This run uses the IHP SG13G2 PDK with a modified .lib file. The gates' delay, capacitance and power values were changed, so the results differ from those of the original IHP SG13G2. The other PDK files (.lef, .gds, wire RC) are unchanged.

==> config.mk <==
export PLATFORM = ihp-sg13g2
export DESIGN_NAME = gate_matvec_scheduler
export DESIGN_NICKNAME = d
export VERILOG_FILES = /design/src/rtl/gate_matvec_scheduler.sv
export SDC_FILE = /design/constraint.sdc
export NUM_CORES = 1
export LEC_CHECK = 0
export ABC_AREA = 0
export BUFFER_PORTS_ARGS = -buffer_cell sg13g2_buf_2
export CORE_UTILIZATION = 59
export CTS_BUF_LIST = sg13g2_buf_2 sg13g2_buf_4 sg13g2_buf_8
export CTS_CLUSTER_SIZE = 5
export DETAILED_ROUTE_END_ITERATION = 10
export LIB_FILES = /design/modified/sg13g2_stdcell_typ_1p20V_25C.lib
export PLACE_DENSITY = 0.93
export SETUP_SLACK_MARGIN = 0.4
export SYNTH_ARGS = -nofsm -noshare
export SYNTH_HDL_FRONTEND = slang
export SYNTH_SLANG_ARGS = --single-unit
==> constraint.sdc <==
create_clock -name clk -period 1.5 [get_ports clk]
set_input_delay 0.075 -clock clk [delete_from_list [all_inputs] [get_ports clk]]
set_output_delay 0.075 -clock clk [all_outputs]
set_load 0.02 [all_outputs]
==> src/rtl/gate_matvec_scheduler.sv <==
`default_nettype none
// gate_matvec_scheduler: round-robin arbiter plus job sequencer sharing one multi-pass MAC engine among NGATE requesters.
// Optional busyCycles/jobCount counters are built when SCHED_PERF_COUNT_EN is defined.
module gate_matvec_scheduler #(
  parameter int NGATE          = 4,
  parameter int GATE_BITWIDTH  = 2,
  parameter int NCOL           = 16,
  parameter int ADDR_BITWIDTH  = 4,
  parameter int DSP48_PER_ROW  = 2,
  parameter int MUX_BITWIDTH   = 1,
  parameter int ENGINE_LATENCY = 1
) (
  input  logic                                                 clk,
  input  logic                                                 reset,
  input  logic [NGATE-1:0]                                     req,
  output logic [NGATE-1:0]                                     grant,
  output logic [NGATE-1:0]                                     done,
  output logic                                                 busy,
  output logic [GATE_BITWIDTH+MUX_BITWIDTH+ADDR_BITWIDTH-1:0]  weightAddr,
  output logic [ADDR_BITWIDTH-1:0]                             inputAddr,
  output logic                                                 macClear,
  output logic                                                 macEn,
  output logic                                                 resultCapture
`ifdef SCHED_PERF_COUNT_EN
  ,
  output logic [31:0]                                          busyCycles,
  output logic [15:0]                                          jobCount
`endif
);

  localparam logic [1:0] S_IDLE  = 2'd0;
  localparam logic [1:0] S_RUN   = 2'd1;
  localparam logic [1:0] S_DRAIN = 2'd2;
  localparam logic [1:0] S_DONE  = 2'd3;

  localparam logic [ADDR_BITWIDTH-1:0] COL_LAST   = ADDR_BITWIDTH'(NCOL - 1);
  localparam logic [MUX_BITWIDTH-1:0]  PASS_LAST  = MUX_BITWIDTH'(DSP48_PER_ROW - 1);
  localparam int                       DRAIN_LAST = (ENGINE_LATENCY > 0) ? ENGINE_LATENCY - 1 : 0;

  logic [1:0]               state;
  logic [GATE_BITWIDTH-1:0] gate_q;
  logic [MUX_BITWIDTH-1:0]  pass_q;
  logic [ADDR_BITWIDTH-1:0] col_q;
  logic [NGATE-1:0]         grant_q;
  logic [GATE_BITWIDTH-1:0] ptr;
  logic [15:0]              drain_cnt;

  logic [2*NGATE-1:0]       req_dbl;
  logic [NGATE-1:0]         req_rot;
  int                       offset;
  logic [GATE_BITWIDTH-1:0] winner;
  logic [GATE_BITWIDTH-1:0] ptr_next;
  logic                     last_beat;

  // Rotating the request vector by the pointer turns round-robin into a lowest-set-bit search.
  assign req_dbl = {req, req} >> ptr;
  assign req_rot = req_dbl[NGATE-1:0];

  always_comb begin
    offset = 0;
    for (int j = NGATE - 1; j >= 0; j--) begin
      if (req_rot[j]) begin
        offset = j;
      end
    end
  end

  assign winner    = GATE_BITWIDTH'((int'(ptr) + offset) % NGATE);
  assign ptr_next  = GATE_BITWIDTH'((int'(winner) + 1) % NGATE);
  assign last_beat = (col_q == COL_LAST) && (pass_q == PASS_LAST);

  always_ff @(posedge clk) begin
    if (reset) begin
      state     <= S_IDLE;
      gate_q    <= '0;
      pass_q    <= '0;
      col_q     <= '0;
      grant_q   <= '0;
      ptr       <= '0;
      drain_cnt <= '0;
    end else begin
      case (state)
        S_IDLE: begin
          if (|req) begin
            state   <= S_RUN;
            gate_q  <= winner;
            grant_q <= {{(NGATE-1){1'b0}}, 1'b1} << winner;
            ptr     <= ptr_next;
            pass_q  <= '0;
            col_q   <= '0;
          end
        end
        S_RUN: begin
          // Counters stop on the last beat so the addresses hold their final value afterwards.
          if (last_beat) begin
            drain_cnt <= '0;
            state     <= (ENGINE_LATENCY == 0) ? S_DONE : S_DRAIN;
          end else if (col_q == COL_LAST) begin
            col_q  <= '0;
            pass_q <= pass_q + 1'b1;
          end else begin
            col_q <= col_q + 1'b1;
          end
        end
        S_DRAIN: begin
          if (drain_cnt == 16'(DRAIN_LAST)) begin
            state <= S_DONE;
          end else begin
            drain_cnt <= drain_cnt + 16'd1;
          end
        end
        S_DONE: begin
          state   <= S_IDLE;
          grant_q <= '0;
        end
        default: begin
          state <= S_IDLE;
        end
      endcase
    end
  end

  assign grant         = grant_q;
  assign busy          = (state != S_IDLE);
  assign macEn         = (state == S_RUN);
  assign macClear      = (state == S_RUN) && (pass_q == '0) && (col_q == '0);
  assign resultCapture = (state == S_DONE);
  assign done          = (state == S_DONE) ? grant_q : '0;
  assign weightAddr    = {gate_q, pass_q, col_q};
  assign inputAddr     = col_q;

`ifdef SCHED_PERF_COUNT_EN
  always_ff @(posedge clk) begin
    if (reset) begin
      busyCycles <= '0;
      jobCount   <= '0;
    end else begin
      if (busy && (busyCycles != '1)) begin
        busyCycles <= busyCycles + 32'd1;
      end
      if (resultCapture && (jobCount != '1)) begin
        jobCount <= jobCount + 16'd1;
      end
    end
  end
`endif

endmodule
`default_nettype wire

==> ihp-sg13g2_excerpts/config.mk <==
# From ihp-sg13g2/config.mk (excerpt)
# A value set with ?= is a default, which the design's own settings replace.
export DONT_USE_CELLS += \
sg13g2_lgcp_1 \
sg13g2_sighold \
sg13g2_slgcp_1 \
sg13g2_dfrbp_2
export CORE_MARGIN ?= 17.5
export PLACE_DENSITY ?= 0.65
export MIN_ROUTING_LAYER    ?= Metal2
export MAX_ROUTING_LAYER    ?= Metal5
==> ihp-sg13g2_excerpts/tech.lef <==
# From ihp-sg13g2/lef/sg13g2_tech.lef (excerpt)
LAYER Metal2
  TYPE ROUTING ;
  DIRECTION VERTICAL ;
  PITCH 0.48 ;
  WIDTH 0.20 ;
END Metal2
LAYER Metal3
  TYPE ROUTING ;
  DIRECTION HORIZONTAL ;
  PITCH 0.42 ;
  WIDTH 0.20 ;
END Metal3
LAYER Metal4
  TYPE ROUTING ;
  DIRECTION VERTICAL ;
  PITCH 0.48 ;
  WIDTH 0.20 ;
END Metal4
LAYER Metal5
  TYPE ROUTING ;
  DIRECTION HORIZONTAL ;
  PITCH 0.42 ;
  WIDTH 0.20 ;
END Metal5
# From ihp-sg13g2/lef/sg13g2_stdcell.lef (excerpt)
SITE CoreSite
  CLASS CORE ;
  SIZE 0.48 BY 3.78 ;
END CoreSite
==> ihp-sg13g2_excerpts/setRC.tcl <==
# From ihp-sg13g2/setRC.tcl (excerpt)
# kohm/um and pF/um, for estimates until the routed wires are extracted.
set_layer_rc -layer Metal2 -resistance 2.53519E-03 -capacitance 1.69121E-04
set_layer_rc -layer Metal3 -resistance 1.54329E-03 -capacitance 1.82832E-04
set_layer_rc -layer Metal4 -resistance 6.31424E-04 -capacitance 1.66454E-04
set_layer_rc -layer Metal5 -resistance 6.84051E-04 -capacitance 8.57431E-05
set_wire_rc -signal -resistance 2.07259E-03 -capacitance 1.73072E-04
set_wire_rc -clock -resistance 2.48603E-03 -capacitance 1.44812E-04
==> ihp-sg13g2_excerpts/modified/cells.lib <==
/* modified .lib: these are not the original PDK's values */
/* Excerpt of the modified library that the flow read. Cells: for some kinds of gate, the type with
   the most instances after synthesis of run 1. Some cells of the worst setup path after synthesis
   of run 1 are included. Some of that path's arcs have their delay table, with only the index
   points near the path's slews and loads. Of an arc's conditions, only those that set its delay on
   the path are kept. Further tables are examples, with their first few index points only.
   Everything else is left out. */
/* /design/modified/sg13g2_stdcell_typ_1p20V_25C.lib (modified) */
library (sg13g2_stdcell_typ_1p20V_25C) {
  delay_model : table_lookup;
  capacitive_load_unit (1,pf);
  leakage_power_unit : "1pW";
  time_unit : "1ns";
  voltage_unit : "1V";
  nom_voltage : 1.2;
  power_lut_template (POWER_7x7ds1) {
    variable_1 : input_transition_time;
    variable_2 : total_output_net_capacitance;
  }
  lu_table_template (TIMING_DELAY_7x7ds1) {
    variable_1 : input_net_transition;
    variable_2 : total_output_net_capacitance;
  }
  power_lut_template (passive_POWER_7x1ds1) {
    variable_1 : input_transition_time;
  }
  cell (sg13g2_a21oi_1) {
    area : 9.072;
    cell_leakage_power : 172.86;
    pin (Y) {
      direction : "output";
      function : "!((A1*A2)+B1)";
      timing () {
        related_pin : "A1";
        timing_sense : negative_unate;
        timing_type : combinational;
        cell_rise (TIMING_DELAY_7x7ds1) {
          index_1 ("0.0186, 0.0966, 0.174");
          index_2 ("0.001, 0.0234, 0.039");
          values ( \
            "0.0314298, 0.119731, 0.180053", \
            "0.048674, 0.141479, 0.202085", \
            "0.0581135, 0.159763, 0.22114" \
          );
        }
      }
      internal_power () {
        related_pin : "B1";
        rise_power (POWER_7x7ds1) {
          index_1 ("0.0186, 0.0966, 0.174");
          index_2 ("0.001, 0.0234, 0.039");
          values ( \
            "0.00165358, 0.00198351, 0.00195307", \
            "0.00160976, 0.00180001, 0.00183542", \
            "0.00172331, 0.00174356, 0.00178744" \
          );
        }
      }
    }
    pin (A1) {
      direction : "input";
      capacitance : 0.00289336;
      rise_capacitance : 0.00286648;
      fall_capacitance : 0.00292024;
    }
    pin (A2) {
      direction : "input";
      capacitance : 0.00292751;
      rise_capacitance : 0.00297199;
      fall_capacitance : 0.00288303;
    }
    pin (B1) {
      direction : "input";
      capacitance : 0.00276316;
      rise_capacitance : 0.00283085;
      fall_capacitance : 0.00269548;
    }
  }
  cell (sg13g2_and2_1) {
    area : 9.072;
    cell_leakage_power : 147.243;
    pin (X) {
      direction : "output";
      function : "(A*B)";
    }
    pin (A) {
      direction : "input";
      capacitance : 0.00216118;
      rise_capacitance : 0.00216271;
      fall_capacitance : 0.00215963;
    }
    pin (B) {
      direction : "input";
      capacitance : 0.0021557;
      rise_capacitance : 0.00220107;
      fall_capacitance : 0.00211033;
    }
  }
  cell (sg13g2_and3_1) {
    area : 12.7008;
    pin (X) {
      direction : "output";
      function : "(A*B*C)";
      timing () {
        related_pin : "B";
        timing_sense : positive_unate;
        timing_type : combinational;
        cell_rise (TIMING_DELAY_7x7ds1) {
          index_1 ("0.0966, 0.174");
          index_2 ("0.001, 0.0234, 0.039");
          values ( \
            "0.103825, 0.164775, 0.200089", \
            "0.122045, 0.184327, 0.21972" \
          );
        }
      }
    }
    pin (A) {
      direction : "input";
      capacitance : 0.00215536;
      rise_capacitance : 0.00214931;
      fall_capacitance : 0.00216141;
    }
    pin (B) {
      direction : "input";
      capacitance : 0.00213725;
      rise_capacitance : 0.00217305;
      fall_capacitance : 0.00210145;
    }
    pin (C) {
      direction : "input";
      capacitance : 0.00214411;
      rise_capacitance : 0.00219012;
      fall_capacitance : 0.0020981;
    }
  }
  cell (sg13g2_buf_1) {
    area : 7.2576;
    cell_leakage_power : 115.833;
    pin (X) {
      direction : "output";
      function : "A";
    }
    pin (A) {
      direction : "input";
      capacitance : 0.00228602;
      rise_capacitance : 0.00231566;
      fall_capacitance : 0.00225639;
    }
  }
  cell (sg13g2_buf_4) {
    area : 14.5152;
    pin (X) {
      direction : "output";
      function : "A";
      timing () {
        related_pin : "A";
        timing_sense : positive_unate;
        timing_type : combinational;
        cell_rise (TIMING_DELAY_7x7ds1) {
          index_1 ("0.0186, 0.0966");
          index_2 ("0.001, 0.0936, 0.156");
          values ( \
            "0.0538557, 0.111319, 0.144775", \
            "0.0855471, 0.143909, 0.177192" \
          );
        }
      }
    }
    pin (A) {
      direction : "input";
      capacitance : 0.00373917;
      rise_capacitance : 0.00389779;
      fall_capacitance : 0.00358056;
    }
  }
  cell (sg13g2_dfrbpq_1) {
    area : 48.9888;
    cell_leakage_power : 505.411;
    pin (Q) {
      direction : "output";
      function : "IQ";
      timing () {
        related_pin : "CLK";
        timing_sense : non_unate;
        timing_type : rising_edge;
        cell_rise (TIMING_DELAY_7x7ds1) {
          index_1 ("0.0186, 0.0966, 0.174");
          index_2 ("0.001, 0.0234");
          values ( \
            "0.142244, 0.201616", \
            "0.176434, 0.236329", \
            "0.199792, 0.259578" \
          );
        }
      }
    }
    pin (CLK) {
      direction : "input";
      capacitance : 0.00290816;
      rise_capacitance : 0.00311782;
      fall_capacitance : 0.00266357;
      internal_power () {
        rise_power (passive_POWER_7x1ds1) {
          index_1 ("0.0186, 0.0966");
          values ( \
            "0.00706995, 0.00682272" \
          );
        }
      }
    }
    pin (D) {
      direction : "input";
      capacitance : 0.0014906;
      rise_capacitance : 0.00148001;
      fall_capacitance : 0.00150121;
    }
    pin (RESET_B) {
      direction : "input";
      capacitance : 0.00534099;
      rise_capacitance : 0.00535142;
      fall_capacitance : 0.0053323;
    }
    ff (IQ,IQN) {
      clear : "RESET_B'";
      clocked_on : "CLK";
      next_state : "D";
    }
  }
  cell (sg13g2_inv_1) {
    area : 5.4432;
    cell_leakage_power : 85.6844;
    pin (Y) {
      direction : "output";
      function : "!(A)";
      timing () {
        related_pin : "A";
        timing_sense : negative_unate;
        timing_type : combinational;
        cell_rise (TIMING_DELAY_7x7ds1) {
          index_1 ("0.0186, 0.0966");
          index_2 ("0.001, 0.0234");
          values ( \
            "0.0236494, 0.0976314", \
            "0.0458084, 0.146486" \
          );
        }
      }
    }
    pin (A) {
      direction : "input";
      capacitance : 0.00286745;
      rise_capacitance : 0.0029192;
      fall_capacitance : 0.00281571;
    }
  }
  cell (sg13g2_mux4_1) {
    area : 38.1024;
    cell_leakage_power : 409.178;
    pin (X) {
      direction : "output";
      function : "(A0*(!S0*!S1))+(A1*(S0*!S1))+(A2*(!S0*S1))+(A3*(S0*S1))";
      timing () {
        related_pin : "A0";
        timing_sense : positive_unate;
        timing_type : combinational;
        cell_rise (TIMING_DELAY_7x7ds1) {
          index_1 ("0.0186, 0.0966");
          index_2 ("0.001, 0.0234");
          values ( \
            "0.10587, 0.167225", \
            "0.131243, 0.192703" \
          );
        }
      }
    }
    pin (A0) {
      direction : "input";
      capacitance : 0.00261546;
      rise_capacitance : 0.00265633;
      fall_capacitance : 0.00257458;
    }
    pin (A1) {
      direction : "input";
      capacitance : 0.00259416;
      rise_capacitance : 0.00263252;
      fall_capacitance : 0.0025558;
    }
    pin (A2) {
      direction : "input";
      capacitance : 0.00261419;
      rise_capacitance : 0.00265343;
      fall_capacitance : 0.00257494;
    }
    pin (A3) {
      direction : "input";
      capacitance : 0.00267224;
      rise_capacitance : 0.00271039;
      fall_capacitance : 0.00263409;
    }
    pin (S0) {
      direction : "input";
      capacitance : 0.00775385;
      rise_capacitance : 0.00924082;
      fall_capacitance : 0.00626689;
    }
    pin (S1) {
      direction : "input";
      capacitance : 0.00471697;
      rise_capacitance : 0.0047689;
      fall_capacitance : 0.00466503;
    }
  }
  cell (sg13g2_nand2_1) {
    area : 7.2576;
    cell_leakage_power : 103.994;
    pin (Y) {
      direction : "output";
      function : "!(A*B)";
    }
    pin (A) {
      direction : "input";
      capacitance : 0.00242418;
      rise_capacitance : 0.00245922;
      fall_capacitance : 0.00238914;
    }
    pin (B) {
      direction : "input";
      capacitance : 0.00250162;
      rise_capacitance : 0.00260067;
      fall_capacitance : 0.00240257;
    }
  }
  cell (sg13g2_nand4_1) {
    area : 10.8864;
    pin (Y) {
      direction : "output";
      function : "!(A*B*C*D)";
      timing () {
        related_pin : "C";
        timing_sense : negative_unate;
        timing_type : combinational;
        cell_fall (TIMING_DELAY_7x7ds1) {
          index_1 ("0.0186, 0.0966");
          index_2 ("0.001, 0.0234");
          values ( \
            "0.0863168, 0.280254", \
            "0.114276, 0.312941" \
          );
        }
      }
    }
    pin (A) {
      direction : "input";
      capacitance : 0.00241167;
      rise_capacitance : 0.00243807;
      fall_capacitance : 0.00238525;
    }
    pin (B) {
      direction : "input";
      capacitance : 0.00252869;
      rise_capacitance : 0.00260986;
      fall_capacitance : 0.0024475;
    }
    pin (C) {
      direction : "input";
      capacitance : 0.00254442;
      rise_capacitance : 0.00263627;
      fall_capacitance : 0.00245256;
    }
    pin (D) {
      direction : "input";
      capacitance : 0.00251945;
      rise_capacitance : 0.00262187;
      fall_capacitance : 0.00241703;
    }
  }
  cell (sg13g2_nor2_1) {
    area : 7.2576;
    cell_leakage_power : 107.801;
    pin (Y) {
      direction : "output";
      function : "!(A+B)";
      internal_power () {
        related_pin : "B";
        rise_power (POWER_7x7ds1) {
          index_1 ("0.0186, 0.0966, 0.174");
          index_2 ("0.001, 0.0234");
          values ( \
            "0.00143851, 0.00170757", \
            "0.00138479, 0.00154445", \
            "0.00148402, 0.00153021" \
          );
        }
      }
    }
    pin (A) {
      direction : "input";
      capacitance : 0.0026758;
      rise_capacitance : 0.00265072;
      fall_capacitance : 0.00270088;
    }
    pin (B) {
      direction : "input";
      capacitance : 0.00256877;
      rise_capacitance : 0.00263364;
      fall_capacitance : 0.0025039;
    }
  }
  cell (sg13g2_nor2b_2) {
    area : 12.7008;
    pin (Y) {
      direction : "output";
      function : "!(A+!B_N)";
      timing () {
        related_pin : "B_N";
        timing_sense : positive_unate;
        timing_type : combinational;
        cell_rise (TIMING_DELAY_7x7ds1) {
          index_1 ("0.0186, 0.0966");
          index_2 ("0.001, 0.0468");
          values ( \
            "0.091912, 0.250359", \
            "0.136403, 0.294989" \
          );
        }
      }
    }
    pin (A) {
      direction : "input";
      capacitance : 0.00499105;
      rise_capacitance : 0.00512862;
      fall_capacitance : 0.00485349;
    }
    pin (B_N) {
      direction : "input";
      capacitance : 0.00235881;
      rise_capacitance : 0.00239802;
      fall_capacitance : 0.00231961;
    }
  }
  cell (sg13g2_o21ai_1) {
    area : 9.072;
    cell_leakage_power : 159.566;
    pin (Y) {
      direction : "output";
      function : "!((A1+A2)*B1)";
      timing () {
        related_pin : "B1";
        timing_sense : negative_unate;
        timing_type : combinational;
        when : "(!A1 * A2)";
        cell_rise (TIMING_DELAY_7x7ds1) {
          index_1 ("0.0186, 0.0966");
          index_2 ("0.001, 0.0234");
          values ( \
            "0.0259492, 0.102824", \
            "0.0494921, 0.145783" \
          );
        }
      }
    }
    pin (A1) {
      direction : "input";
      capacitance : 0.00289953;
      rise_capacitance : 0.00297919;
      fall_capacitance : 0.00281987;
    }
    pin (A2) {
      direction : "input";
      capacitance : 0.00287292;
      rise_capacitance : 0.00303368;
      fall_capacitance : 0.00271215;
    }
    pin (B1) {
      direction : "input";
      capacitance : 0.00276028;
      rise_capacitance : 0.00283767;
      fall_capacitance : 0.00268289;
    }
  }
  cell (sg13g2_or2_1) {
    area : 9.072;
    cell_leakage_power : 127.533;
    pin (X) {
      direction : "output";
      function : "(A+B)";
    }
    pin (A) {
      direction : "input";
      capacitance : 0.0025675;
      rise_capacitance : 0.00255767;
      fall_capacitance : 0.00257732;
    }
    pin (B) {
      direction : "input";
      capacitance : 0.002389;
      rise_capacitance : 0.00244292;
      fall_capacitance : 0.00233508;
    }
  }
  cell (sg13g2_or4_1) {
    area : 14.5152;
    pin (X) {
      direction : "output";
      function : "(A+B+C+D)";
      timing () {
        related_pin : "D";
        timing_sense : positive_unate;
        timing_type : combinational;
        cell_fall (TIMING_DELAY_7x7ds1) {
          index_1 ("0.174, 0.3294");
          index_2 ("0.001, 0.0234");
          values ( \
            "0.190548, 0.278023", \
            "0.228767, 0.317814" \
          );
        }
      }
    }
    pin (A) {
      direction : "input";
      capacitance : 0.00269136;
      rise_capacitance : 0.00270506;
      fall_capacitance : 0.00267767;
    }
    pin (B) {
      direction : "input";
      capacitance : 0.00259704;
      rise_capacitance : 0.00263354;
      fall_capacitance : 0.00256054;
    }
    pin (C) {
      direction : "input";
      capacitance : 0.00256297;
      rise_capacitance : 0.00261598;
      fall_capacitance : 0.00250996;
    }
    pin (D) {
      direction : "input";
      capacitance : 0.00247758;
      rise_capacitance : 0.00258603;
      fall_capacitance : 0.00236913;
    }
  }
  cell (sg13g2_tiehi) {
    area : 7.2576;
    cell_leakage_power : 96.3897;
    pin (L_HI) {
      direction : "output";
      function : "1";
    }
  }
  cell (sg13g2_xor2_1) {
    area : 14.5152;
    cell_leakage_power : 255.047;
    pin (X) {
      direction : "output";
      function : "(A^B)";
      timing () {
        related_pin : "A";
        timing_sense : non_unate;
        timing_type : combinational;
        cell_rise (TIMING_DELAY_7x7ds1) {
          index_1 ("0.0186, 0.0966");
          index_2 ("0.001, 0.0234");
          values ( \
            "0.0428701, 0.139187", \
            "0.0637579, 0.16335" \
          );
        }
      }
    }
    pin (A) {
      direction : "input";
      capacitance : 0.00448131;
      rise_capacitance : 0.00453465;
      fall_capacitance : 0.00442797;
    }
    pin (B) {
      direction : "input";
      capacitance : 0.00400578;
      rise_capacitance : 0.00406908;
      fall_capacitance : 0.00394247;
    }
  }
}
(results with the modified .lib)
== Word level (Yosys, flattened, before mapping) ==
Index checks and enable logic that the tools add are counted.
Storage, ports and cells
  output and inout port bits: 23
  word-level logic and storage cells: 64
  input port bits: 6
  register bits after elaboration: 31
Cells by class
  eq/ne operators: 10
  $add $sub $neg: 5
  shift-type cells: 2
  bitwise gates (word level): 1
  multiplexer cells: 22
  reductions and logical operators: 17
Operators by type and width (count)
  16-bit 2-to-1 mux: 2
  16-bit case mux with 2 select lines: 1
  4-bit 2-to-1 mux: 5
  16-bit by 1-bit adder with 16-bit output (second input constant): 1
  16-bit zero test: 1
  4-bit case mux with 2 select lines: 2
  2-bit 2-to-1 mux: 7
  3-bit AND reduction: 3
  2-bit != test (second input constant): 4
  2-bit case mux with 4 select lines: 1
  2-bit nonzero test: 4
  8-bit by 2-bit >> shifter with 4-bit output: 1
  4-bit by 1-bit adder with 4-bit output (second input constant): 1
  2-bit == test (second input constant): 2
  4-bit == test (second input constant): 1
  4-bit zero test: 1
  2-bit by 1-bit != test with 1-bit output (second input constant): 2
  2-bit AND reduction: 2
  4-bit AND reduction: 1
  4-bit OR reduction: 1
  1-bit by 2-bit << shifter with 4-bit output (first input constant): 1
  1-bit logical AND: 3
  1-bit 2-to-1 mux: 3
  2-bit by 1-bit adder with 2-bit output (second input constant): 1
  other kinds (6): 6

== Logic depth before layout (Yosys ltp) ==
Gate-level depths: netlist of run 1.
  word-level depth: 9
  mapped depth: 6
  gate-level depth less buffers: 6

== Least setup slack after synthesis of run 1 ==
OpenSTA, ideal clock, no wires.
  path type: register to register
  from: register state[1]
  to: register drain_cnt[14]
  buffers on the path: 1
  data required time: 1384 ps
  clock period less this slack: 1091 ps
  stages on the path, launching flop included: 7
  arrival time: 975 ps
  setup time: 116 ps
  path slack: 409 ps
  path through: dfrbpq_1 -> nor2b_2 -> and3_1 -> buf_4 -> nand4_1 -> or4_1 -> o21ai_1
Between the ends
  cells in the longest elaborated chain, start to end: 3
  elaborated cells between the ends (all ways): 7
  classes of those cells: 4 x eq/ne; 1 x mux; 2 x reduce/logical
RTL lines
  start: declaration: line 40  | logic [1:0] state;
  start signal: assignment: line 97  | state <= (ENGINE_LATENCY == 0) ? S_DONE : S_DRAIN;
  2-bit == test / 2-bit by 1-bit == test with 1-bit output (equally long branches): line 82  | case (state)
  2-bit != test (no line) (tied with other cells)
  3-bit AND reduction (no line)
  end signal: assignment: line 109  | drain_cnt <= drain_cnt + 16'd1;
  end: declaration: line 46  | logic [15:0] drain_cnt;
Several ways; a longest one is shown, not always the timed one.
A chain may end at the register's enable or synchronous reset.

== Worst setup path in the final report of run 1 ==
  from: register state[1]
  to: register drain_cnt[15]
The elaborated chain is that of the path after synthesis.

== The excerpt's cells in the synthesized netlist of run 1 ==
Cells by type
  dfrbpq_1: count 31, area of all instances 1518.7 um2
  nor2_1: count 27, area of all instances 196.0 um2
  nand2_1: count 16, area of all instances 116.1 um2
  a21oi_1: count 15, area of all instances 136.1 um2
  buf_1: count 13, area of all instances 94.3 um2
  o21ai_1: count 11, area of all instances 99.8 um2
  inv_1: count 11, area of all instances 59.9 um2
  xor2_1: count 9, area of all instances 130.6 um2
  and2_1: count 9, area of all instances 81.6 um2
  nand4_1: count 5, area of all instances 54.4 um2
  and3_1: count 4, area of all instances 50.8 um2
  or2_1: count 4, area of all instances 36.3 um2
  nor2b_2: count 2, area of all instances 25.4 um2
  mux4_1: count 1, area of all instances 38.1 um2
  buf_4: count 1, area of all instances 14.5 um2
  or4_1: count 1, area of all instances 14.5 um2
  tiehi: count 1, area of all instances 7.3 um2
  types not in the excerpt (15): count 66, area of all instances 721.9 um2
  all cells: count 227, area of all instances 3396.3 um2

== Slew, load and delay along the worst setup path after synthesis of run 1 ==
OpenSTA, ideal clock, no wires.
Start of the path
  path type: register to register
  launch clock arrival: 0.0000 ns
Arcs
  dfrbpq_1: pins CLK to Q, edge in and out rise to rise, slew at the input 0.0000 ns, output load 0.0147 pF, cell delay 0.1703 ns
  nor2b_2: pins B_N to Y, edge in and out rise to rise, slew at the input 0.0635 ns, output load 0.0179 pF, cell delay 0.1760 ns
  and3_1: pins B to X, edge in and out rise to rise, slew at the input 0.1138 ns, output load 0.0039 pF, cell delay 0.1158 ns
  buf_4: pins A to X, edge in and out rise to rise, slew at the input 0.0296 ns, output load 0.0169 pF, cell delay 0.0682 ns
  nand4_1: pins C to Y, edge in and out rise to fall, slew at the input 0.0264 ns, output load 0.0142 pF, cell delay 0.2040 ns
  or4_1: pins D to X, edge in and out fall to fall, slew at the input 0.2080 ns, output load 0.0027 pF, cell delay 0.2055 ns
  o21ai_1: pins B1 to Y, edge in and out fall to rise, slew at the input 0.0437 ns, output load 0.0015 pF, cell delay 0.0353 ns
End of the path
  arrival time: 0.9751 ns
  data required time: 1.3845 ns
  path slack: 0.4094 ns

(results with the modified .lib)
==> run metrics, run 1 <==
reg2reg setup slack=0.45 ns; 1st-pass router iterations=4; CP top delay family=simple AND/OR/NAND/NOR gates; CP bufs+invs=3; root buf cell=buf_4; Final setup viols=0; hold path startpoint=reset; max-fanout violation count=0; Hold/Removal Path Class=in -> reg; Yosys cell types=32; Hold Vio Cnt, Final=0; critical path class=reg -> reg; Total Routing Usage GR=0.07177; # DRC=0; antenna fix cells=0; core area=5412 sq um; Worst setup SP type=flop; initial antenna violation count=0; most frequent cell after synthesis=dfrbpq_1; final core utilization=0.7560; Worst Setup End Kind=flop; DIE AREA=12290 sq um; Synth area leader=dfrbpq_1; final period utilization=0.7017; # Taps=0; detailed router's first-iteration violation count=116; number of global-route vias before repair=1727; Critical Path RT=1.55 ns; clock skew=0.004549 ns; Critical path origin=state[1]; Slew @ Worst Pin=0.2685 ns; port bufs=28; top-area cell type share of the netlist area=0.4471; Hold Buf Count CTS=0; Die Wd=110.9 um; final wirelength=6088 um; Worst path slowest cell=dfrbpq_2; Layout area overhead=20.46%; syn avg cell area=14.96 sq um; synth top area cells=dfrbpq_1, nor2_1, a21oi_1; TNS Setup=0 ns; Pleak=151.9 nW; Max rail drop VDD=2452 uV; CTS H-tree depth=3; deepest clock path buffer count=2; Syn Std Cell Area=3397 sq um; top_reg_cell synth=dfrbpq_1; Seq/Total Area, Yosys=0.4471; post-route ant nets=0; Vias=1796; Seq cells post-synth=31; gr ovfl total=0; PwrDens=332.6 nW/um^2; CTS buffer count=9; Cell Rows=19; Tmin final=1.052 ns; Final GP Congestion=0.5025; crit-path max cell delay=0.19 ns; Routed wire per std cell=20.16 um; CP max FO=6; TritonCTS clock tree=done; CP cell instances=nor2b_2, and3_2, nand4_1, buf_1, buf_1, buf_2, o21ai_1, a21oi_1; layout cell share with drive strength beyond 1=0.1854; clk slew on worst S/H paths=0.03 ns; Critical Path AT=1.10 ns; Final nets=309; first-pass GRT wire length=9849 um; Syn Inst Count=227; relative slew slack=0.8929; yosys warns=1; Fmax=950.1 MHz; Die Y=110.9 um; Initial Utilization=0.6276; pin count of the biggest net entering global routing=9; RSZ-0062 raised after global routing=yes; vias per inst=5.947; detailed placer's ending HPWL=4486 um; worst-skew pair later-pin latency=0.16 ns; clock sinks=31; status=finished clean; Max Slew Vio Count=0; Most common cell on crit path=buf_1; MaxCap Viol Count=0; Boundary Pins=29; Synth top cells by count=dfrbpq_1, nor2_1, nand2_1, a21oi_1; RR Startpoint=state[1]
## per-layer routing
layer,wire length [um],track usage
Metal5,0,0
Metal4,248,0
Metal3,2535,0.1042
Metal2,3304,0.1947
## worst paths after layout
| check | end | depth (start not counted) |
|---|---|---|
| worst max-delay path | drain_cnt[15] | 8 |
| worst min-delay path | state[0] | 3 |
| worst max register to register | drain_cnt[15] | 8 |
| worst min register to register | gate_q[1] | 2 |
## per-stage QoR
stage	power (mW)	worst slack [ns]	cell area [sq um]	hold WS [ns]	cells
6_report	1.361	0.4475	4091	0.09638	302
5_1_grt	1.437	0.3572	4091	0.09387	302
4_1_cts	1.357	0.4167	4015	0.09161	296
3_5_place_dp	0.9997	0.2983	3839	0.2516	282
3_3_place_gp	0.9904	0.3543	3839	0.2485	282
2_1_floorplan	0.9293	0.4094	3614	0.1347	257
## state kept, by name, summed over array words and instances, names as in the netlist
register / count
state: 2
drain_cnt: 16
grant: 4
ptr: 2
pass_q: 1
inputAddr: 4
gate_q: 2
## power by group
part / switching (mW) / internal (mW) / total (mW)
clock: 0.193 / 0.159 / 0.353
combinational: 0.157 / 0.0819 / 0.239
sequential: 0.0209 / 0.749 / 0.770
total: 0.371 / 0.990 / 1.36
## cell type report
type,count,area (sq um)
clock buffers,9,130.6
clock inverters,1,5.443
fillers,233,1321
inverters,11,59.88
multi-input cells,170,1736
flip-flops and latches,31,1522
tie cells,31,225.0
repair buffers,49,411.9
## placed cells by master, fill, tap and decap left out, types with 9 or more instances in the layout
master | synthesis | layout
xor2_1 | 9 | 9
nand2_1 | 16 | 14
dfrbpq_1 | 31 | 29
a21oi_1 | 15 | 15
nand3_1 | 13 | 13
buf_1 | 13 | 18
nor2_1 | 27 | 24
buf_4 | 1 | 9
nor3_1 | 9 | 9
and2_1 | 9 | 9
o21ai_1 | 11 | 11
inv_1 | 11 | 12
tiehi | 1 | 31
nand2b_1 | 10 | 9
buf_2 | 0 | 31
## kinds of logic (layout without fill, tap and decap cells)
group,after synthesis,after routing,share of synthesized area
XOR/XNOR,14,14,0.05983
AND/OR/NAND/NOR,115,115,0.3093
AO/OA/AOI/OAI,40,40,0.1207
multiplexers,1,1,0.01122
other,1,31,0.002137
buffers and inverters,25,70,0.04968
flip-flops,31,31,0.4471
## tightest hold or removal path, delay by kind of cell
kind	cells	cell delay [ns]
compound gates	1	0.03
buf+inv	1	0.06
simple gates	1	0.06
## what timing repair did
| action | CTS | global route |
|---|---|---|
| gates cloned | 0 | 0 |
| endpoints found under the setup margin | 12 | 16 |
| setup buffers | 4 | 6 |
| pin swaps | 1 | 2 |
| gates resized for setup | 2 | 9 |
(Power assumes the default switching activity.)
==> run 2: changes to the inputs <==
ABC_AREA = 1   (was 0)
CORE_UTILIZATION = 58   (was 59)
clock period = 1 ns   (was 1.5 ns; I/O delays follow)
(results with the modified .lib)
==> run metrics, run 2 <==
Die Y=108.7 um; Yosys cell types=28; Inst Count DP=336; CTS H-tree depth=3; Cell Rows=19; Hold Buf Count CTS=0; synth top area cells=dfrbpq_1, a21oi_1, nor2_1; Initial Utilization=0.6004; Die Wd=108.7 um; Synth area leader=dfrbpq_1; CTS buffer count=9; clock sinks=31; top_reg_cell synth=dfrbpq_1; root buf cell=buf_4; pin count of the biggest net entering global routing=9; Seq cells post-synth=31; Synth top cells by count=nor2_1, a21oi_1, dfrbpq_1, inv_1, nand2_1; First Err=[ERROR DPL-0038] Utilization greater than 100%, impossible to legalize; port bufs=28; syn avg cell area=13.92 sq um; status=stopped before the end; top-area cell type share of the netlist area=0.4827; Seq/Total Area, Yosys=0.4827; Syn Inst Count=226; Boundary Pins=29; Stopped at=global routing (5_1_grt); deepest clock path buffer count=2; yosys warns=1; worst ep type=sequential cell input; most frequent cell after synthesis=nor2_1; Final GP Congestion=0.4933; Syn Std Cell Area=3146 sq um; detailed placer's ending HPWL=4870 um; post-GRT worst EP=drain_cnt[3]$_SDFFE_PP0P_/D
## run 2: changes by cell type after synthesis, moves of 6 or more
| cell | delta |
|---|---|
| inv_1 | +18 |
| buf_1 | -7 |
| a21oi_1 | +19 |
| nor2_1 | +10 |
| nand2_1 | +7 |
| nand3_1 | -8 |
| xor2_1 | -9 |
| nand2b_1 | -6 |
## run 2: kinds of logic after synthesis
logic type / Yosys count / share of synthesized area
other: 1 / 0.002307
AO/OA/AOI/OAI: 49 / 0.1442
AND/OR/NAND/NOR: 105 / 0.2889
XOR/XNOR: 2 / 0.009227
buffers and inverters: 38 / 0.07267
flip-flops: 31 / 0.4827
## run 2: timing repair
action / 4_1_cts
resized for setup: 72
pin swaps: 21
setup buffers: 20
setup endpoints to repair: 39
## run 2: stage by stage
step / TNS [ns] / cell area (sq um) / setup slack (ns)
after floorplan: -1.359 / 3431 / -0.1811
after global placement: -0.1574 / 4053 / -0.02986
after detailed placement: -0.9108 / 4053 / -0.09246
after CTS: -0.9764 / 4701 / -0.09334
==> run 3: changes to the inputs <==
CORE_AREA = 18 18 109 112   (was not set)
CORE_UTILIZATION = not set   (was 58)
CTS_BUF_LIST = not set   (was sg13g2_buf_2 sg13g2_buf_4 sg13g2_buf_8)
CTS_CLUSTER_SIZE = not set   (was 5)
DIE_AREA = 0 0 127 130   (was not set)
PLACE_DENSITY = not set   (was 0.93)
PLACE_DENSITY_LB_ADDON = 0.15   (was not set)
SETUP_SLACK_MARGIN = not set   (was 0.4)
(results with the modified .lib)
==> run metrics, run 3 <==
top_reg_cell synth=dfrbpq_1; Worst path slowest cell=dfrbpq_2; Final nets=391; commonest non-fill, non-tap cell in the layout=buf_1; Post-Place Cell Area=4128 sq um; synth top area cells=dfrbpq_1, a21oi_1, nor2_1; first-pass GRT wire length=10290 um; antenna fix cells=0; Max Slew Vio Count=0; DIE AREA=16510 sq um; CP cell instances=buf_8, nor2_2, a21oi_2, nor2_2, a21oi_1, a21oi_2, nor2_2, buf_1, nand2_2, nand2b_1, buf_2, and2_1, nand2_2, a21oi_2; final setup margin=-0.09297 ns; Worst setup SP type=flop; CTS H-tree depth=3; 1st-pass router iterations=4; Vias=1872; Fmax=914.9 MHz; max-fanout violation count=0; Hold/Removal Path Class=in -> reg; Seq cells post-synth=31; Syn Std Cell Area=3146 sq um; register share of total power=0.477; Metal2 wire length=3786 um; Routed wire per std cell=16.72 um; Layout area overhead=52.54%; Worst Setup End Kind=flop; commonest non-fill, non-tap cells in the layout=buf_1, buf_2, tiehi; Clk pwr share=0.252; PwrDens=521.4 nW/um^2; Synth area leader=dfrbpq_1; Initial Utilization=0.3823; # Taps=0; Critical Path RT=1.06 ns; syn avg cell area=13.92 sq um; Cell Rows=24; Max rail drop VDD=5235 uV; TritonCTS clock tree=done; Tmin final=1.093 ns; Routed Metal3 length=2635 um; MaxCap Viol Count=0; crit-path max cell delay=0.17 ns; status=complete, but fails checks; pin count of the biggest net entering global routing=9; post-route ant nets=0; final core utilization=0.5831; Total Routing Usage GR=0.05640; relative slew slack=0.8969; Final Cell Area=4799 sq um; Syn Inst Count=226; clk slew on worst S/H paths=0.03 ns; clock sinks=31; Psw=0.7977 mW; Metal4 wire len=95 um; clock skew=0.003865 ns; Largest Register=drain_cnt; critical path class=reg -> reg; Pleak=357.0 nW; detailed placer's ending HPWL=4586 um; switch share=0.3188; Hold WS=0.01632 ns; Final GP Congestion=0.4355; worst-skew pair later-pin latency=0.17 ns; violated checks=setup timing; Min-Delay Path Depth=2; final wirelength=6522 um; Final setup viols=18; number of global-route vias before repair=1785; detailed router's first-iteration violation count=70; Die Y=130 um; vias per inst=4.800; deepest clock path buffer count=2; initial antenna violation count=0; Hold Vio Cnt, Final=0; Seq/Total Area, Yosys=0.4827; yosys warns=1; root buf cell=buf_4; top-area cell type share of the netlist area=0.4827; Critical Path AT=1.15 ns; Inst Count DP=348; Hold Buf Count CTS=0; most frequent cell after synthesis=nor2_1; Synth top cells by count=nor2_1, a21oi_1, dfrbpq_1, inv_1, nand2_1; Die Wd=127 um; port bufs=28; final period utilization=1.093; Register-to-Register Path Depth=14; Power Internal=1.704 mW; Comb power frac=0.271; total power=2.502 mW; core area=8230 sq um; RSZ-0062 raised after global routing=yes; CP max FO=8; Final Instance Count excl. Fillers=390; gr ovfl total=0; number of fill cells=486; CTS buffer count=9; Yosys cell types=28; max reg flops=16; Slew @ Worst Pin=0.2585 ns; layout cell share with drive strength beyond 1=0.3615; # DRC=0; Boundary Pins=29
## run 3: what timing repair did
item,CTS,global route
gates resized for setup,28,54
endpoints found under the setup margin,22,29
pin swaps,18,20
setup buffers,13,15
## run 3: power groups by stage
stage	logic, mW	registers, mW	clock network, mW
floorplan	0.278	1.24	0
global placement	0.524	1.20	0
detailed placement	0.524	1.20	0
CTS	0.601	1.19	0.652
global route	0.760	1.20	0.720
finish	0.679	1.19	0.630
## run 3: cell families after synthesis
family / count (synthesis) / share of synthesized area
other: 1 / 0.002307
AND/OR/NAND/NOR: 105 / 0.2889
AO/OA/AOI/OAI: 49 / 0.1442
flip-flops: 31 / 0.4827
XOR/XNOR: 2 / 0.009227
buffers and inverters: 38 / 0.07267
## run 3: per-stage QoR
| stage | setup slack, ns | TNS [ns] |
|---|---|---|
| after floorplan | -0.1815 | -1.364 |
| after global placement | -0.08882 | -0.8732 |
| after detailed placement | -0.1041 | -1.066 |
| after CTS | -0.06817 | -0.5608 |
| after global routing | -0.1788 | -2.832 |
| final | -0.09297 | -0.8783 |
## run 3: area by class of cell
cell class              count  area [sq um]  area share
clock buffers              15         174.2     0.03629
clock inverters             1         5.443    0.001134
inverters                  31         194.1     0.04045
multi-input cells         156          1647      0.3433
flip-flops and latches     31          1537      0.3202
tie cells                  31         225.0     0.04688
repair buffers            125          1016      0.2117
## run 3: path summary, 6_finish.rpt
check                                     to       from  slack, ns
worst max-delay path                grant[0]     ptr[0]      -0.09
worst min-delay path            inputAddr[1]      reset       0.02
worst max register to register      grant[0]     ptr[0]      -0.09
worst min register to register     gate_q[1]  gate_q[1]       0.27
## run 3: layer usage
metal,up-vias,share of wire,GRT usage
Metal2,788,0.58,0.1457
Metal5,-,0.00061,0
Metal1,1056,-,-
Metal4,2,0.015,0
Metal3,26,0.40,0.08603
## run 3: critical path: cells and delay by family (launching register included)
| kind | cells | cell delay, ns |
|---|---|---|
| simple gates | 7 | 0.42 |
| compound gates | 4 | 0.21 |
| flops | 1 | 0.17 |
| buf+inv | 3 | 0.20 |
==> run 4: changes to the inputs <==
==> constraint.sdc (replaced) <==
create_clock -name clk -period 1 [get_ports clk]
set_input_delay 0.1 -clock clk [delete_from_list [all_inputs] [get_ports clk]]
set_output_delay 0.1 -clock clk [all_outputs]
set_load 0.02 [all_outputs]
(results with the modified .lib)
==> run metrics, run 4 (synthesis results as in run 3) <==
TNS Setup=-1.070 ns; Cell Rows=24; Tmin final=1.121 ns; Power Internal=1.671 mW; crit-path max cell delay=0.21 ns; TritonCTS clock tree=done; Routed wire per std cell=16.18 um; Register Area=1530 sq um; register share of total power=0.496; total power=2.433 mW; root buf cell=buf_4; Final setup viols=17; final setup margin=-0.1207 ns; Vias=1775; Psw=0.7621 mW; gr ovfl total=0; RR Startpoint=ptr[0]; post-route ant nets=0; CTS buffer count=9; violated checks=setup timing; Largest Register=drain_cnt; clock sinks=31; CP cell instances=buf_8, o21ai_1, a21oi_1, buf_1, a21oi_2, nor2_2, nor2_2, nand2b_2, nor2_2, nand2b_1, a21oi_1; Multi-input gate area=1584 sq um; 1st-pass router iterations=4; final wirelength=6134 um; Die Y=130 um; layout cell share with drive strength beyond 1=0.3008; number of fill cells=507; Initial Utilization=0.3823; Worst path slowest cell=dfrbpq_2; DIE AREA=16510 sq um; number of global-route vias before repair=1791; worst-skew pair later-pin latency=0.16 ns; initial antenna violation count=0; Critical path origin=ptr[0]; Layout area overhead=46.66%; Clk pwr share=0.247; # Taps=0; Die Wd=127 um; clock skew=0.004375 ns; Hold WS=0.06128 ns; Max Slew Vio Count=0; CTS H-tree depth=3; CP max FO=7; final period utilization=1.121; Fmax=892.3 MHz; CP bufs+invs=2; Final GP Congestion=0.4355; Boundary Pins=29; relative slew slack=0.9378; status=complete, but fails checks; detailed placer's ending HPWL=4614 um; Pleak=372.3 nW; Slew @ Worst Pin=0.1561 ns; vias per inst=4.683; commonest non-fill, non-tap cell in the layout=buf_1; Final nets=381; Max rail drop VDD=2264 uV; CP top delay family=simple AND/OR/NAND/NOR gates; max-fanout violation count=0; MaxCap Viol Count=0; deepest clock path buffer count=2; clk slew on worst S/H paths=0.03 ns; pin count of the biggest net entering global routing=9; Total Routing Usage GR=0.05345; hold path startpoint=reset; Hold Buf Count CTS=0; PwrDens=527.4 nW/um^2; RSZ-0062 raised after global routing=yes; first-pass GRT wire length=9871 um; max reg flops=16; commonest non-fill, non-tap cells in the layout=buf_1, buf_2, tiehi; Hold/Removal Path Class=in -> reg; Worst setup SP type=flop; # DRC=0; antenna fix cells=0; Most common cell on crit path=nor2_2; Hold Vio Cnt, Final=0; dpl ws=-0.09188 ns; Comb power frac=0.257; port bufs=28; Critical Path RT=1.05 ns; core area=8230 sq um; Worst Setup End Kind=flop; detailed router's first-iteration violation count=72; critical path class=reg -> reg; Critical Path AT=1.17 ns; switch share=0.3132
run 4: repair_timing:
item,4_1_cts,5_1_grt
setup buffers,6,9
pin swaps,19,15
gates resized for setup,25,28
endpoints found under the hold margin,0,0
endpoints found under the setup margin,22,30
run 4: cell type report:
cell class	instances	share of cell area
clock buffers	14	0.03618
clock inverters	1	0.001180
inverters	31	0.03893
multi-input cells	156	0.3433
flip-flops and latches	31	0.3315
tie cells	31	0.04876
repair buffers	115	0.2002
run 4: power groups by stage:
stage	Sequential, mW	Combinational [mW]	Clock [mW]
final	1.21	0.625	0.601
after global routing	1.22	0.704	0.685
after CTS	1.20	0.549	0.632
after detailed placement	1.21	0.499	0
after global placement	1.21	0.497	0
after floorplan	1.24	0.278	0
run 4: through the flow:
step                      cell area, sq um    util  instances
after CTS                             4458  0.5417        371
after floorplan                       3398       -        256
final                                 4614  0.5606        379
after global routing                  4614  0.5606        379
after detailed placement              4126  0.5013        350
after global placement                4126  0.5013        350
run 4: final timing paths:
path,slack (ns),cells after the start,end
setup reg to reg,-0.12,11,grant[3]
setup / recovery,-0.12,11,grant[3]
hold / removal,0.06,2,inputAddr[1]
hold reg to reg,0.27,2,gate_q[1]
run 4: per-layer routing:
layer,vias up,wire length (um),GRT usage
Metal1,1030,-,-
Metal4,0,89,0
Metal2,727,3621,0.1371
Metal3,18,2423,0.08231
Metal5,-,0,0
